<file path="src/rtl/mux21_arb_pkg.sv">
// Shared encodings for the mux21 round-robin arbiter.
package mux21_arb_pkg;

    typedef enum logic {
        IDLE  = 1'b0,
        SERVE = 1'b1
    } state_t;

    localparam logic SEL_A = 1'b0;
    localparam logic SEL_B = 1'b1;

endpackage

</file>
<file path="src/rtl/mux21_w.sv">
// Parameterized W-bit combinational 2:1 mux (sel=0 picks a, sel=1 picks b).
module mux21_w
    import mux21_arb_pkg::*;
#(
    parameter int W = 2
) (
    input  logic         sel,
    input  logic [W-1:0] a,
    input  logic [W-1:0] b,
    output logic [W-1:0] y
);

    // Route the selected source straight through.
    always_comb begin
        y = (sel == SEL_B) ? b : a;
    end

endmodule

</file>
<file path="src/rtl/mux21_rr_arb.sv">
// Round-robin arbiter and burst sequencer for a shared 2:1 mux feeding a
// registered valid/ready output stage. Owner keeps the mux for up to
// MAX_BURST beats, then hands over without a bubble if the other side waits.
module mux21_rr_arb
    import mux21_arb_pkg::*;
#(
    parameter int W         = 2,
    parameter int MAX_BURST = 4
) (
    input  logic         clk,
    input  logic         rst,
    input  logic         req_a,
    input  logic [W-1:0] data_a,
    output logic         gnt_a,
    input  logic         req_b,
    input  logic [W-1:0] data_b,
    output logic         gnt_b,
    output logic         sel,
    output logic         busy,
    output logic         out_valid,
    input  logic         out_ready,
    output logic [W-1:0] out_data
);

    localparam int CW = $clog2(MAX_BURST + 1);
    localparam logic [CW-1:0] LAST_BEAT = CW'(MAX_BURST - 1);

    state_t          state;
    logic            last;
    logic [CW-1:0]   cnt;
    logic [W-1:0]    mux_out;
    logic            req_owner;
    logic            req_other;
    logic            can_load;
    logic            accept;
    logic            exit_grant;

    // Handshake terms derived from the current owner.
    always_comb begin
        req_owner  = (sel == SEL_B) ? req_b : req_a;
        req_other  = (sel == SEL_B) ? req_a : req_b;
        can_load   = !out_valid || out_ready;
        accept     = busy && req_owner && can_load;
        exit_grant = !req_owner || (accept && (cnt == LAST_BEAT));
    end

    assign busy  = (state == SERVE);
    assign gnt_a = accept && (sel == SEL_A);
    assign gnt_b = accept && (sel == SEL_B);

    mux21_w #(.W(W)) u_mux (
        .sel (sel),
        .a   (data_a),
        .b   (data_b),
        .y   (mux_out)
    );

    // Arbiter FSM, burst counter, round-robin history and output register.
    always_ff @(posedge clk) begin
        if (rst) begin
            state     <= IDLE;
            sel       <= SEL_A;
            last      <= SEL_B;
            cnt       <= '0;
            out_valid <= 1'b0;
            out_data  <= '0;
        end else begin
            // Output stage: load on accept, otherwise drain when consumed.
            if (accept) begin
                out_data  <= mux_out;
                out_valid <= 1'b1;
            end else if (out_ready) begin
                out_valid <= 1'b0;
            end

            case (state)
                IDLE: begin
                    if (req_a || req_b) begin
                        if (req_a && req_b) begin
                            sel <= ~last;
                        end else begin
                            sel <= req_b ? SEL_B : SEL_A;
                        end
                        cnt   <= '0;
                        state <= SERVE;
                    end
                end
                SERVE: begin
                    if (accept) begin
                        cnt <= cnt + 1'b1;
                    end
                    // Exit overrides the count update: a new grant starts at 0.
                    if (exit_grant) begin
                        last <= sel;
                        cnt  <= '0;
                        if (req_other) begin
                            sel <= ~sel;
                        end else begin
                            state <= IDLE;
                        end
                    end
                end
                default: state <= IDLE;
            endcase
        end
    end

endmodule
</file>
<file path="config.mk">
export PLATFORM = asap7
export DESIGN_NAME = mux21_rr_arb
export DESIGN_NICKNAME = d
export VERILOG_FILES = /design/src/rtl/mux21_arb_pkg.sv /design/src/rtl/mux21_w.sv /design/src/rtl/mux21_rr_arb.sv
export SDC_FILE = /design/constraint.sdc
export NUM_CORES = 1
export LEC_CHECK = 0
export BUFFER_PORTS_ARGS = -buffer_cell BUFx2_ASAP7_75t_R
export CORE_UTILIZATION = 27
export CORNER = TC
export CTS_CLUSTER_DIAMETER = 20
export DETAILED_ROUTE_END_ITERATION = 16
export SYNTH_ARGS = -nofsm -noshare
export SYNTH_HDL_FRONTEND = slang
export SYNTH_HIERARCHICAL = 1
export SYNTH_MINIMUM_KEEP_SIZE = 0
export SYNTH_SLANG_ARGS = --single-unit
</file>
<file path="constraint.sdc">
# times in ps, capacitances in fF
create_clock -name clk -period 330 [get_ports clk]
set_input_delay 33 -clock clk [delete_from_list [all_inputs] [get_ports clk]]
set_output_delay 33 -clock clk [all_outputs]
set_load 1 [all_outputs]
</file>
# ---- Word level (Yosys, flattened, before mapping)
# Cells that the tools add are included.
dict set report word_totals {
  register_bits 9
  inputBits 9
  output_inout_bits 7
  wordCells 49
}
dict set report op_classes {
  addsub 1
  eq_ne 5
  mux 19
  n_bitwise 3
  n_reduce_logical 15
}
# operator n
set op_table {}
lappend op_table {{1-bit two-way mux} 12}
lappend op_table {{3-bit two-way mux} 3}
lappend op_table {{1-bit logical AND} 6}
lappend op_table {{3-bit case mux with 2 select lines} 1}
lappend op_table {{2-bit by 1-bit != test with 1-bit output (second input constant)} 2}
lappend op_table {{1-bit case mux with 2 select lines} 2}
lappend op_table {{2-bit AND reduction} 2}
lappend op_table {{3-bit by 1-bit adder with 3-bit output (second input constant)} 1}
lappend op_table {{3-bit by 2-bit equality test with 1-bit output (second input constant)} 1}
lappend op_table {{1-bit logical OR} 3}
lappend op_table {{3-bit by 1-bit != test with 1-bit output (second input constant)} 1}
lappend op_table {{1-bit NOT} 3}
lappend op_table {{3-bit AND reduction} 1}
lappend op_table {{1-bit zero test} 2}
lappend op_table {{2-bit two-way mux} 1}
lappend op_table {{2-bit != test (second input constant)} 1}
lappend op_table {{2-bit nonzero test} 1}

# ---- Depth between registers and ports, before layout
# Gate-level depths: netlist of the first run.
dict set report logic_depth {
  ltp_word 7
  depth_mapped 7
  mapped_depth_nobuf 5
}

# ---- Hierarchy
# The synthesis of the first run kept the hierarchy.
# module instances cells_per_inst area_each_um2
set modules_own_cells {}
lappend modules_own_cells {mux21_rr_arb 1 62 7.523}
lappend modules_own_cells {mux21_w 1 5 0.423}

# ---- Least setup slack after synthesis of the first run
# No wires, ideal clock.
dict set report synth_path {
  kind {reg2reg}
  start {register out_valid}
  end {register sel}
  t_arrival_ps 197.4
  required_ps 309.9
  slack_ps 112.5
  path_stages_with_launch 6
  path_buffers 0
  cell_sequence {DFFHQNx1 > OR2x6 > AND4x2 > OR3x1 > AO21x1 > OA211x2}
}
dict set report synth_between {
  elab_chain_cells 7
}
# element line_no
set synth_rtl {}
lappend synth_rtl {{start, declared} mux21_rr_arb.sv:20} ;# output logic out_valid,
lappend synth_rtl {{start signal, assigned} mux21_rr_arb.sv:65} ;# out_valid <= 1'b0;
lappend synth_rtl {{start signal, assigned} mux21_rr_arb.sv:71} ;# out_valid <= 1'b1;
lappend synth_rtl {{start signal, assigned} mux21_rr_arb.sv:73} ;# out_valid <= 1'b0;
lappend synth_rtl {{1-bit zero test} mux21_rr_arb.sv:42} ;# can_load = !out_valid || out_ready;
lappend synth_rtl {{1-bit logical OR} mux21_rr_arb.sv:42}
lappend synth_rtl {{1-bit logical AND} mux21_rr_arb.sv:43} ;# accept = busy && req_owner && can_load;
lappend synth_rtl {{1-bit logical AND} mux21_rr_arb.sv:44} ;# exit_grant = !req_owner || (accept && (cnt == LAST_BEAT));
lappend synth_rtl {{1-bit logical OR} mux21_rr_arb.sv:44}
lappend synth_rtl {{2-bit by 1-bit != test with 1-bit output (no line)} -}
lappend synth_rtl {{3-bit AND reduction (no line)} -}
lappend synth_rtl {{end signal, assigned} mux21_rr_arb.sv:80} ;# sel <= ~last;
lappend synth_rtl {{end signal, assigned} mux21_rr_arb.sv:82} ;# sel <= req_b ? SEL_B : SEL_A;
lappend synth_rtl {{end signal, assigned} mux21_rr_arb.sv:97} ;# sel <= ~sel;
lappend synth_rtl {{end, declared} mux21_rr_arb.sv:18} ;# output logic sel,
# No other way between the ends.
# A chain may end at the register's enable or synchronous reset.

# ---- Final worst setup path of the first run
dict set report layout_path {
  start {register sel}
  end {output gnt_b}
}
dict set report layout_between {
  elab_chain_cells 4
}
# element line_no
set layout_rtl {}
lappend layout_rtl {{1-bit two-way mux} mux21_rr_arb.sv:40} ;# req_owner = (sel == SEL_B) ? req_b : req_a;
lappend layout_rtl {{1-bit logical AND (2 in a row)} mux21_rr_arb.sv:43}
lappend layout_rtl {{1-bit logical AND *} mux21_rr_arb.sv:49} ;# assign gnt_b = accept && (sel == SEL_B);
lappend layout_rtl {{end, declared} mux21_rr_arb.sv:17} ;# output logic gnt_b,
# Every way passes the cells marked *; elsewhere a longest branch is shown, timed or not.

==> flow_metrics.env, run 1 <==
export IMPL_worst_endpoint_arrival_ps=260
export IMPL_ctsLongestPathBuffers=2
export IMPL_antenna_cells=0
export IMPL_clockRootBuffer="BUFx2"
export IMPL_area_growth_syn_to_layout_pct=28.4
export IMPL_drt_first_iter_violations=28
export IMPL_fraction_of_final_layout_cells_sized_beyond_drive_strength_1_pct=43.4
export IMPL_cts_tree="built"
export IMPL_synth_compound_gate_area_share_pct=30.6
export IMPL_ys_warn_count=33
export IMPL_mostFrequentLayoutCell="BUFx2"
export IMPL_post_cts_resized_instances=0
export IMPL_drtPass1Iterations=2
export IMPL_yosys_area_share_simple_pct=25.0
export IMPL_layout_cells_most_common_list="BUFx2, INVx1, DFFHQNx1"
export IMPL_design_final_nets=93
export IMPL_syn_area_um2=7.95
export IMPL_ys_seq_elements=9
export IMPL_kind_of_capture_point_of_the_worst_setup_path="output port"
export IMPL_report_final_slew_viol_count=0
export IMPL_worstHoldPathType="in2reg"
export IMPL_max_cap_violations=0
export IMPL_startpoint_type="flop"
export IMPL_cts_inserted_buffers=3
export IMPL_timing_reg2reg_worst_path_depth=5
export IMPL_worst_ep_required_time_ps=297
export IMPL_die_x_um=7.42
export IMPL_setup_viol=0
export IMPL_finalWorstSetupSlack_ps=36.6
export IMPL_first_global_vias=565
export IMPL_power_density_nw_per_um2=9910
export IMPL_wirelength_um=145
export IMPL_gr_total_overflow=0
export IMPL_dominant_combinational_cell_family_by_area_after_synthesis="compound AO/OA/AOI/OAI gates"
export IMPL_floorplan_rows=19
export IMPL_post_layout_total_power_mw=0.101
export IMPL_final_min_period_over_clock_period_pct=88.9
export IMPL_synthCells=67
export IMPL_critical_path_max_fanout=8
export IMPL_hold_buffers=0
export IMPL_hold_path_cells=2
export IMPL_setup_tns_ps=0
export IMPL_criticalPathCategory="reg2out"
export IMPL_clk_insertion_delay_late_ps=40
export IMPL_detailroute_via_count=604
export IMPL_drt_wirelength_per_cell_um=1.20
export IMPL_rsz_0062_raised_after_global_routing="false"
export IMPL_outcome="complete, no violations"
export IMPL_synth_seq_area_share_pct=33.0
export IMPL_synth_cell_types=20
export IMPL_clock_sinks=9
export IMPL_fin_worst_skew_ps=3.41
export IMPL_grt_max_degree=9
export IMPL_die_height_um=7.42
export IMPL_slew_headroom_pct=79.7
export IMPL_clock_tree_htree_level_count=1
export IMPL_yosys_area_share_xor_xnor_pct=0
export IMPL_grt_util_all_layers_pct=3.56
export IMPL_floorplan_initialDensity_pct=29.0
export IMPL_clkSlewWorstSetupHoldPaths_ps=20
export IMPL_detailedPlacementHpwl_um=124
export IMPL_clock_fmax_ghz=3.41
export IMPL_irDropWorstVdd_mv=3.98
export IMPL_postCtsSetupRepairBufs=0
export IMPL_max_slew_worst_pin_slew_ps=65.1
export IMPL_numPortBuffers=15
export IMPL_i_o_pin_cnt=16
export IMPL_route_antenna_remaining_nets=0
export IMPL_post_synth_fa_ha_maj_area_fraction_pct=0
export IMPL_global_route_wire_length_before_repair_um=253
export IMPL_place_ws_ps=82.6
export IMPL_synth_fp_nets=76
export IMPL_vias_per_std_cell=4.99
export IMPL_final_hold_violation_count=0
export IMPL_core_area_um2=27.4
export IMPL_remaining_drc_errors=0
export IMPL_gp_routability_congestion=0.467
export IMPL_leakage_nw=8.17
export IMPL_final_min_clock_period_ps=293
export IMPL_die_area_um2=55.1
export IMPL_post_synth_cell_area_avg_um2=0.119
stage by stage:
| step | util, % | instances | cell area [um2] | hold slack (ps) |
|---|---|---|---|---|
| 2_1_floorplan | - | 67 | 7.95 | 51.0 |
| 3_3_place_gp | 35.7 | 117 | 9.78 | 54.0 |
| 3_5_place_dp | 35.7 | 117 | 9.78 | 53.8 |
| 4_1_cts | 37.2 | 121 | 10.2 | 8.27 |
| 5_1_grt | 37.2 | 121 | 10.2 | 8.07 |
| 6_report | 37.2 | 121 | 10.2 | 8.46 |
power breakdown:
part | switching [mW] | internal, mW | total, mW
combinational | 0.0131 | 0.0141 | 0.0271
clock | 0.0118 | 0.0219 | 0.0337
sequential | 0.00359 | 0.0366 | 0.0402
final cells by class:
| type | instances | area [um2] |
|---|---|---|
| Fill cell | 160 | 17.2 |
| Multi-Input combinational cell | 43 | 4.42 |
| Sequential cell | 9 | 2.62 |
| Tap cell | 38 | 1.11 |
| Timing Repair Buffer | 15 | 1.09 |
| Inverter | 12 | 0.539 |
| Clock buffer | 4 | 0.423 |
final timing paths:
kind,start,to,slack (ps)
max,sel,gnt_b,37
min,rst,out_valid,8
min reg2reg,cnt[2],cnt[2],53
max reg2reg,sel,cnt[0],95
cell families (layout without fill, tap and decap cells):
logic type	Yosys count	after routing
buf+inv	15	31
flops	9	9
compound gates	22	22
simple gates	21	21
metal layers:
layer / global-route usage [%] / wire (um)
M7: 0 / 0
M6: 0 / 0
M5: 1.92 / 8
M4: 2.17 / 15
M3: 6.25 / 61
M2: 7.29 / 59
registers in the layout, indices dropped and copies added, names as in the netlist:
name and count:
last 1, out_data 2, out_valid 1, cnt 3, sel 1, busy 1
critical path: stages (launching register included):
cell      delay (ps)
DFFHQNx1          77
NAND2x1           24
OA21x2            34
OR3x1             44
NOR2x1            17
BUFx2             24
cell usage after synthesis:
master	number	area share (%)
AND4x2	1	1.5
AO21x1	5	5.5
OR2x2	1	1.1
OAI21x1	2	2.9
OR2x6	1	2.2
BUFx2	1	0.92
OA211x2	7	10
BUFx6f	2	3.7
DFFHQNx1	9	33
OR3x1	4	4.4
AOI21x1	4	5.9
AOI211x1	1	2.2
INVx2	1	0.73
AND2x2	3	3.3
NAND2x1	7	7.7
OR5x1	1	1.5
INVx1	11	6.1
AO21x2	2	2.6
NOR2x1	3	3.3
OA21x2	1	1.3
Power figures use the tool's default switching activity.
==> inputs of run 2 (changes only) <==
==> constraint.sdc (replaced) <==
# times in ps, capacitances in fF
create_clock -name clk -period 280 [get_ports clk]
set_input_delay 28 -clock clk [delete_from_list [all_inputs] [get_ports clk]]
set_output_delay 28 -clock clk [all_outputs]
set_load 1 [all_outputs]
==> run 2 against run 1 <==
Clock skew is 0.94 ps lower. Cell area is 0.29% lower. Die area stayed put. Combinational power is 26% higher. Sequential power is 16% higher. Critical path type unchanged. Highest routed layer unchanged.
==> flow_metrics.env, run 2 (same netlist as run 1, synthesis figures left out) <==
export IMPL_kind_of_capture_point_of_the_worst_setup_path="output port"
export IMPL_setup_tns_ps=0
export IMPL_worst_endpoint_arrival_ps=230
export IMPL_postLayoutCellArea_um2=10.2
export IMPL_largestRegisters="cnt: 3 flops, out_data: 2 flops"
export IMPL_die_x_um=7.42
export IMPL_finish_utilization_pct=37.1
export IMPL_max_slew_worst_pin_slew_ps=57.0
export IMPL_leakage_nw=8.11
export IMPL_wirelength_um=155
export IMPL_dpl_cell_area_um2=9.87
export IMPL_floorplan_rows=19
export IMPL_floorplan_initialDensity_pct=29.0
export IMPL_grt_max_degree=8
export IMPL_report_final_slew_viol_count=0
export IMPL_vias_per_std_cell=4.91
export IMPL_cts_inserted_buffers=3
export IMPL_min_from="rst"
export IMPL_ctsLongestPathBuffers=2
export IMPL_clock_sinks=9
export IMPL_area_growth_syn_to_layout_pct=28.1
export IMPL_final_hold_violation_count=0
export IMPL_i_o_pin_cnt=16
export IMPL_grt_util_all_layers_pct=3.73
export IMPL_clock_tree_htree_level_count=1
export IMPL_num_fill_cells=153
export IMPL_route_antenna_remaining_nets=0
export IMPL_power_density_nw_per_um2=10700
export IMPL_die_area_um2=55.1
export IMPL_global_route_peak_usage_layer="M2"
export IMPL_core_area_um2=27.4
export IMPL_hold_path_cells=2
export IMPL_design_final_nets=94
export IMPL_detailroute_via_count=599
export IMPL_final_min_clock_period_ps=258
export IMPL_reg2reg_to="sel"
export IMPL_outcome="complete, no violations"
export IMPL_rsz_0062_raised_after_global_routing="false"
export IMPL_grt_util_m2_pct=8.33
export IMPL_drt_wirelength_per_cell_um=1.27
export IMPL_numPortBuffers=15
export IMPL_clockRootBuffer="BUFx2"
export IMPL_placed_cells_incl_taps=118
export IMPL_clock_fmax_ghz=3.88
export IMPL_place_ws_ps=52.5
export IMPL_fraction_of_final_layout_cells_sized_beyond_drive_strength_1_pct=45.2
export IMPL_fin_hold_ws_ps=5.68
export IMPL_global_route_usage_m3_pct=6.08
export IMPL_final_min_period_over_clock_period_pct=92.0
export IMPL_antenna_cells=0
export IMPL_criticalPathCategory="reg2out"
export IMPL_drt_first_iter_violations=17
export IMPL_remaining_drc_errors=0
export IMPL_gp_routability_congestion=0.457
export IMPL_worst_hold_path_endpoint="out_valid"
export IMPL_critical_path_max_fanout=7
export IMPL_max_cap_violations=0
export IMPL_finalWorstSetupSlack_ps=22.4
export IMPL_first_global_vias=600
export IMPL_fin_worst_skew_ps=2.47
export IMPL_regMostFlops="cnt"
export IMPL_timing_reg2reg_worst_path_depth=5
export IMPL_slew_headroom_pct=82.2
export IMPL_finish_cell_count_without_fillers=122
export IMPL_worstHoldPathType="in2reg"
export IMPL_detailedPlacementHpwl_um=126
export IMPL_use_m4_pct=1.38
export IMPL_drtPass1Iterations=3
export IMPL_regToRegSetupSlack_ps=55
export IMPL_worst_ep_required_time_ps=252
export IMPL_layout_cells_most_common_list="BUFx2, INVx1, DFFHQNx1"
export IMPL_irDropWorstVdd_mv=4.55
export IMPL_cts_tree="built"
export IMPL_clkSlewWorstSetupHoldPaths_ps=19
export IMPL_global_route_wire_length_before_repair_um=267
export IMPL_largest_register_ff_count=3
export IMPL_startpoint_type="flop"
export IMPL_postCtsSetupRepairBufs=0
export IMPL_r2r_start="busy"
export IMPL_die_height_um=7.42
export IMPL_mostFrequentLayoutCell="BUFx2"
export IMPL_post_layout_total_power_mw=0.109
export IMPL_clk_insertion_delay_late_ps=39
export IMPL_setup_viol=0
export IMPL_gr_total_overflow=0
==> run 2: repair_timing <==
action / in CTS / in global routing
resized for setup: 0 / 1
setup endpoints to repair: 0 / 2
hold buffers: 0 / 0
==> run 2: area by class of cell <==
class                   count  area [um2]  area share [%]
inverters                  12       0.539            5.30
multi-input cells          43        4.43            43.6
clock buffers               4       0.292            2.87
well taps                  38        1.11            10.9
repair buffers             16        1.18            11.6
flip-flops and latches      9        2.62            25.8
==> run 2: how the worst max path moves through the flow <==
stage                         start  slack, ps  cells past startpoint  endpoint
after global placement          sel         53                      5     gnt_b
final                           sel         22                      5     gnt_b
after CTS                       sel          7                      5     gnt_b
after floorplan           out_valid         63                      5       sel
after detailed placement       busy         52                      5       sel
after global routing            sel         13                      5     gnt_b
==> run 2: routing by layer <==
layer / wire (um) / vias to the layer above
M3: 63 / 22
M5: 10 / 0
M7: 0 / -
M2: 70 / 312
M1: - / 258
M6: 0 / 0
M4: 10 / 7
==> run 2: worst max-delay path, stage by stage (launching register included) <==
cell,delay [ps]
DFFHQNx1,65
NAND2x1,13
OA21x2,26
OR3x2,51
NOR2x1,14
BUFx2,21
==> run 2: power by group <==
group          switching, mW  internal [mW]
clock                 0.0136         0.0144
sequential           0.00345         0.0432
combinational         0.0167         0.0175
total                 0.0338         0.0751
==> inputs of run 3 (changes only) <==
==> constraint.sdc (replaced) <==
# times in ps, capacitances in fF
create_clock -name clk -period 310 [get_ports clk]
set_input_delay 31 -clock clk [delete_from_list [all_inputs] [get_ports clk]]
set_output_delay 31 -clock clk [all_outputs]
set_load 1 [all_outputs]
==> run 3 against run 2 <==
First-iteration DRC count down 29%. Clock power up 27%. Routed wire length down 5.8%. Via count down 2.3%. Critical path depth unchanged. Total power down 1.4%. Largest cell class unchanged. Largest power group unchanged.
==> flow_metrics.env, run 3 (same netlist as run 1, synthesis figures left out) <==
export IMPL_outcome="complete, no violations"
export IMPL_design_final_nets=93
export IMPL_setup_viol=0
export IMPL_worst_ep_required_time_ps=279
export IMPL_clock_sinks=9
export IMPL_clkSlewWorstSetupHoldPaths_ps=20
export IMPL_power_frac_seq_pct=39.9
export IMPL_core_area_um2=27.4
export IMPL_max_slew_worst_pin_slew_ps=64.8
export IMPL_power_switching_share_pct=28.0
export IMPL_drt_first_iter_violations=12
export IMPL_wirelength_um=146
export IMPL_ctsLongestPathBuffers=2
export IMPL_timing_reg2reg_worst_path_depth=5
export IMPL_gr_total_overflow=0
export IMPL_vias_per_std_cell=4.83
export IMPL_die_height_um=7.42
export IMPL_post_layout_total_power_mw=0.107
export IMPL_largestRegisters="cnt: 3 flops, out_data: 2 flops"
export IMPL_drtPass1Iterations=2
export IMPL_die_area_um2=55.1
export IMPL_reg2reg_to="out_data[1]"
export IMPL_share_clk_of_total_power_pct=33.2
export IMPL_power_density_nw_per_um2=10500
export IMPL_finalWorstSetupSlack_ps=19.0
export IMPL_slew_headroom_pct=79.8
export IMPL_report_final_slew_viol_count=0
export IMPL_drt_wirelength_per_cell_um=1.21
export IMPL_place_ws_ps=64.8
export IMPL_min_from="rst"
export IMPL_netSwitchingPower_mw=0.0301
export IMPL_gp_routability_congestion=0.467
export IMPL_worst_hold_path_endpoint="busy"
export IMPL_post_cts_resized_instances=0
export IMPL_max_cap_violations=0
export IMPL_final_hold_violation_count=0
export IMPL_slowest_stage="DFFHQNx1"
export IMPL_criticalPathCategory="reg2out"
export IMPL_clock_fmax_ghz=3.44
export IMPL_clk_insertion_delay_late_ps=40
export IMPL_floorplan_initialDensity_pct=29.0
export IMPL_fin_worst_skew_ps=3.58
export IMPL_fin_hold_ws_ps=6.82
export IMPL_detailedPlacementHpwl_um=124
export IMPL_share_comb_of_total_power_pct=26.9
export IMPL_irDropWorstVdd_mv=4.39
export IMPL_num_fill_cells=150
export IMPL_final_min_clock_period_ps=291
export IMPL_layout_cells_most_common_list="BUFx2, INVx1, DFFHQNx1"
export IMPL_clockRootBuffer="BUFx2"
export IMPL_internal_power_mw=0.0773
export IMPL_setup_tns_ps=0
export IMPL_grt_max_degree=9
export IMPL_antenna_cells=0
export IMPL_r2r_start="sel"
export IMPL_hold_path_cells=2
export IMPL_postCtsSetupRepairBufs=0
export IMPL_final_min_period_over_clock_period_pct=93.9
export IMPL_clock_tree_htree_level_count=1
export IMPL_cts_tree="built"
export IMPL_hold_buffers=0
export IMPL_grt_util_all_layers_pct=3.60
export IMPL_route_antenna_remaining_nets=0
export IMPL_regToRegSetupSlack_ps=74
export IMPL_leakage_nw=8.17
export IMPL_max_stage_delay_ps=77
export IMPL_rsz_0062_raised_after_global_routing="false"
export IMPL_crit_chain="NAND2x1, OA21x2, OR3x1, NOR2x1, BUFx2"
export IMPL_worstHoldPathType="in2reg"
export IMPL_first_global_vias=565
export IMPL_die_x_um=7.42
export IMPL_critical_path_max_fanout=8
export IMPL_detailroute_via_count=585
export IMPL_regMostFlops="cnt"
export IMPL_fraction_of_final_layout_cells_sized_beyond_drive_strength_1_pct=43.4
export IMPL_global_route_wire_length_before_repair_um=254
export IMPL_worst_endpoint_arrival_ps=260
export IMPL_floorplan_rows=19
export IMPL_i_o_pin_cnt=16
export IMPL_area_growth_syn_to_layout_pct=28.4
export IMPL_cts_inserted_buffers=3
export IMPL_mostFrequentLayoutCell="BUFx2"
export IMPL_largest_register_ff_count=3
export IMPL_kind_of_capture_point_of_the_worst_setup_path="output port"
export IMPL_startpoint_type="flop"
export IMPL_numPortBuffers=15
export IMPL_remaining_drc_errors=0
[run 3: cell count changes in the layout (fill, tap and decap cells not counted), sizes merged]
cell and change:
BUF -1
[run 3: worst max-delay path, delay by kind of cell (launching register included)]
family / cells / cell delay, ps
DFF: 1 / 77
AOI/OAI and AO/OA: 1 / 34
and+or+nand+nor: 3 / 84
buffers and inverters: 1 / 24
[run 3: stage by stage]
stage	area, um2	util [%]	cells
2_1_floorplan	7.95	-	67
3_3_place_gp	9.78	35.7	117
3_5_place_dp	9.78	35.7	117
4_1_cts	10.2	37.2	121
5_1_grt	10.2	37.2	121
6_report	10.2	37.2	121
[run 3: routing by layer]
layer,wire [um],global-route usage (%),vias up
M1,-,-,256
M5,7,1.77,0
M7,0,0,-
M6,0,0,0
M2,63,7.54,295
M3,61,6.41,27
M4,13,2.03,7
[run 3: area by class of cell]
class	count	area [um2]	share of cell area (%)
multi-input cells	43	4.42	43.3
inverters	12	0.539	5.29
flip-flops and latches	9	2.62	25.7
repair buffers	15	1.09	10.7
well taps	38	1.11	10.9
clock buffers	4	0.423	4.14
[run 3: power groups by stage]
stage	combinational (mW)	clock, mW	sequential, mW
2_1_floorplan	0.0260	0	0.0427
4_1_cts	0.0292	0.0363	0.0429
6_report	0.0289	0.0356	0.0429
3_5_place_dp	0.0291	0	0.0441
3_3_place_gp	0.0290	0	0.0441
5_1_grt	0.0307	0.0375	0.0432
[run 3: how the worst max path moves through the flow]
stage	start	end	slack [ps]	depth (start not counted)
after CTS	sel	gnt_b	16	5
after global placement	sel	gnt_b	66	5
after floorplan	out_valid	sel	93	5
after detailed placement	sel	gnt_b	65	5
final	sel	gnt_b	19	5
after global routing	sel	gnt_b	4	5
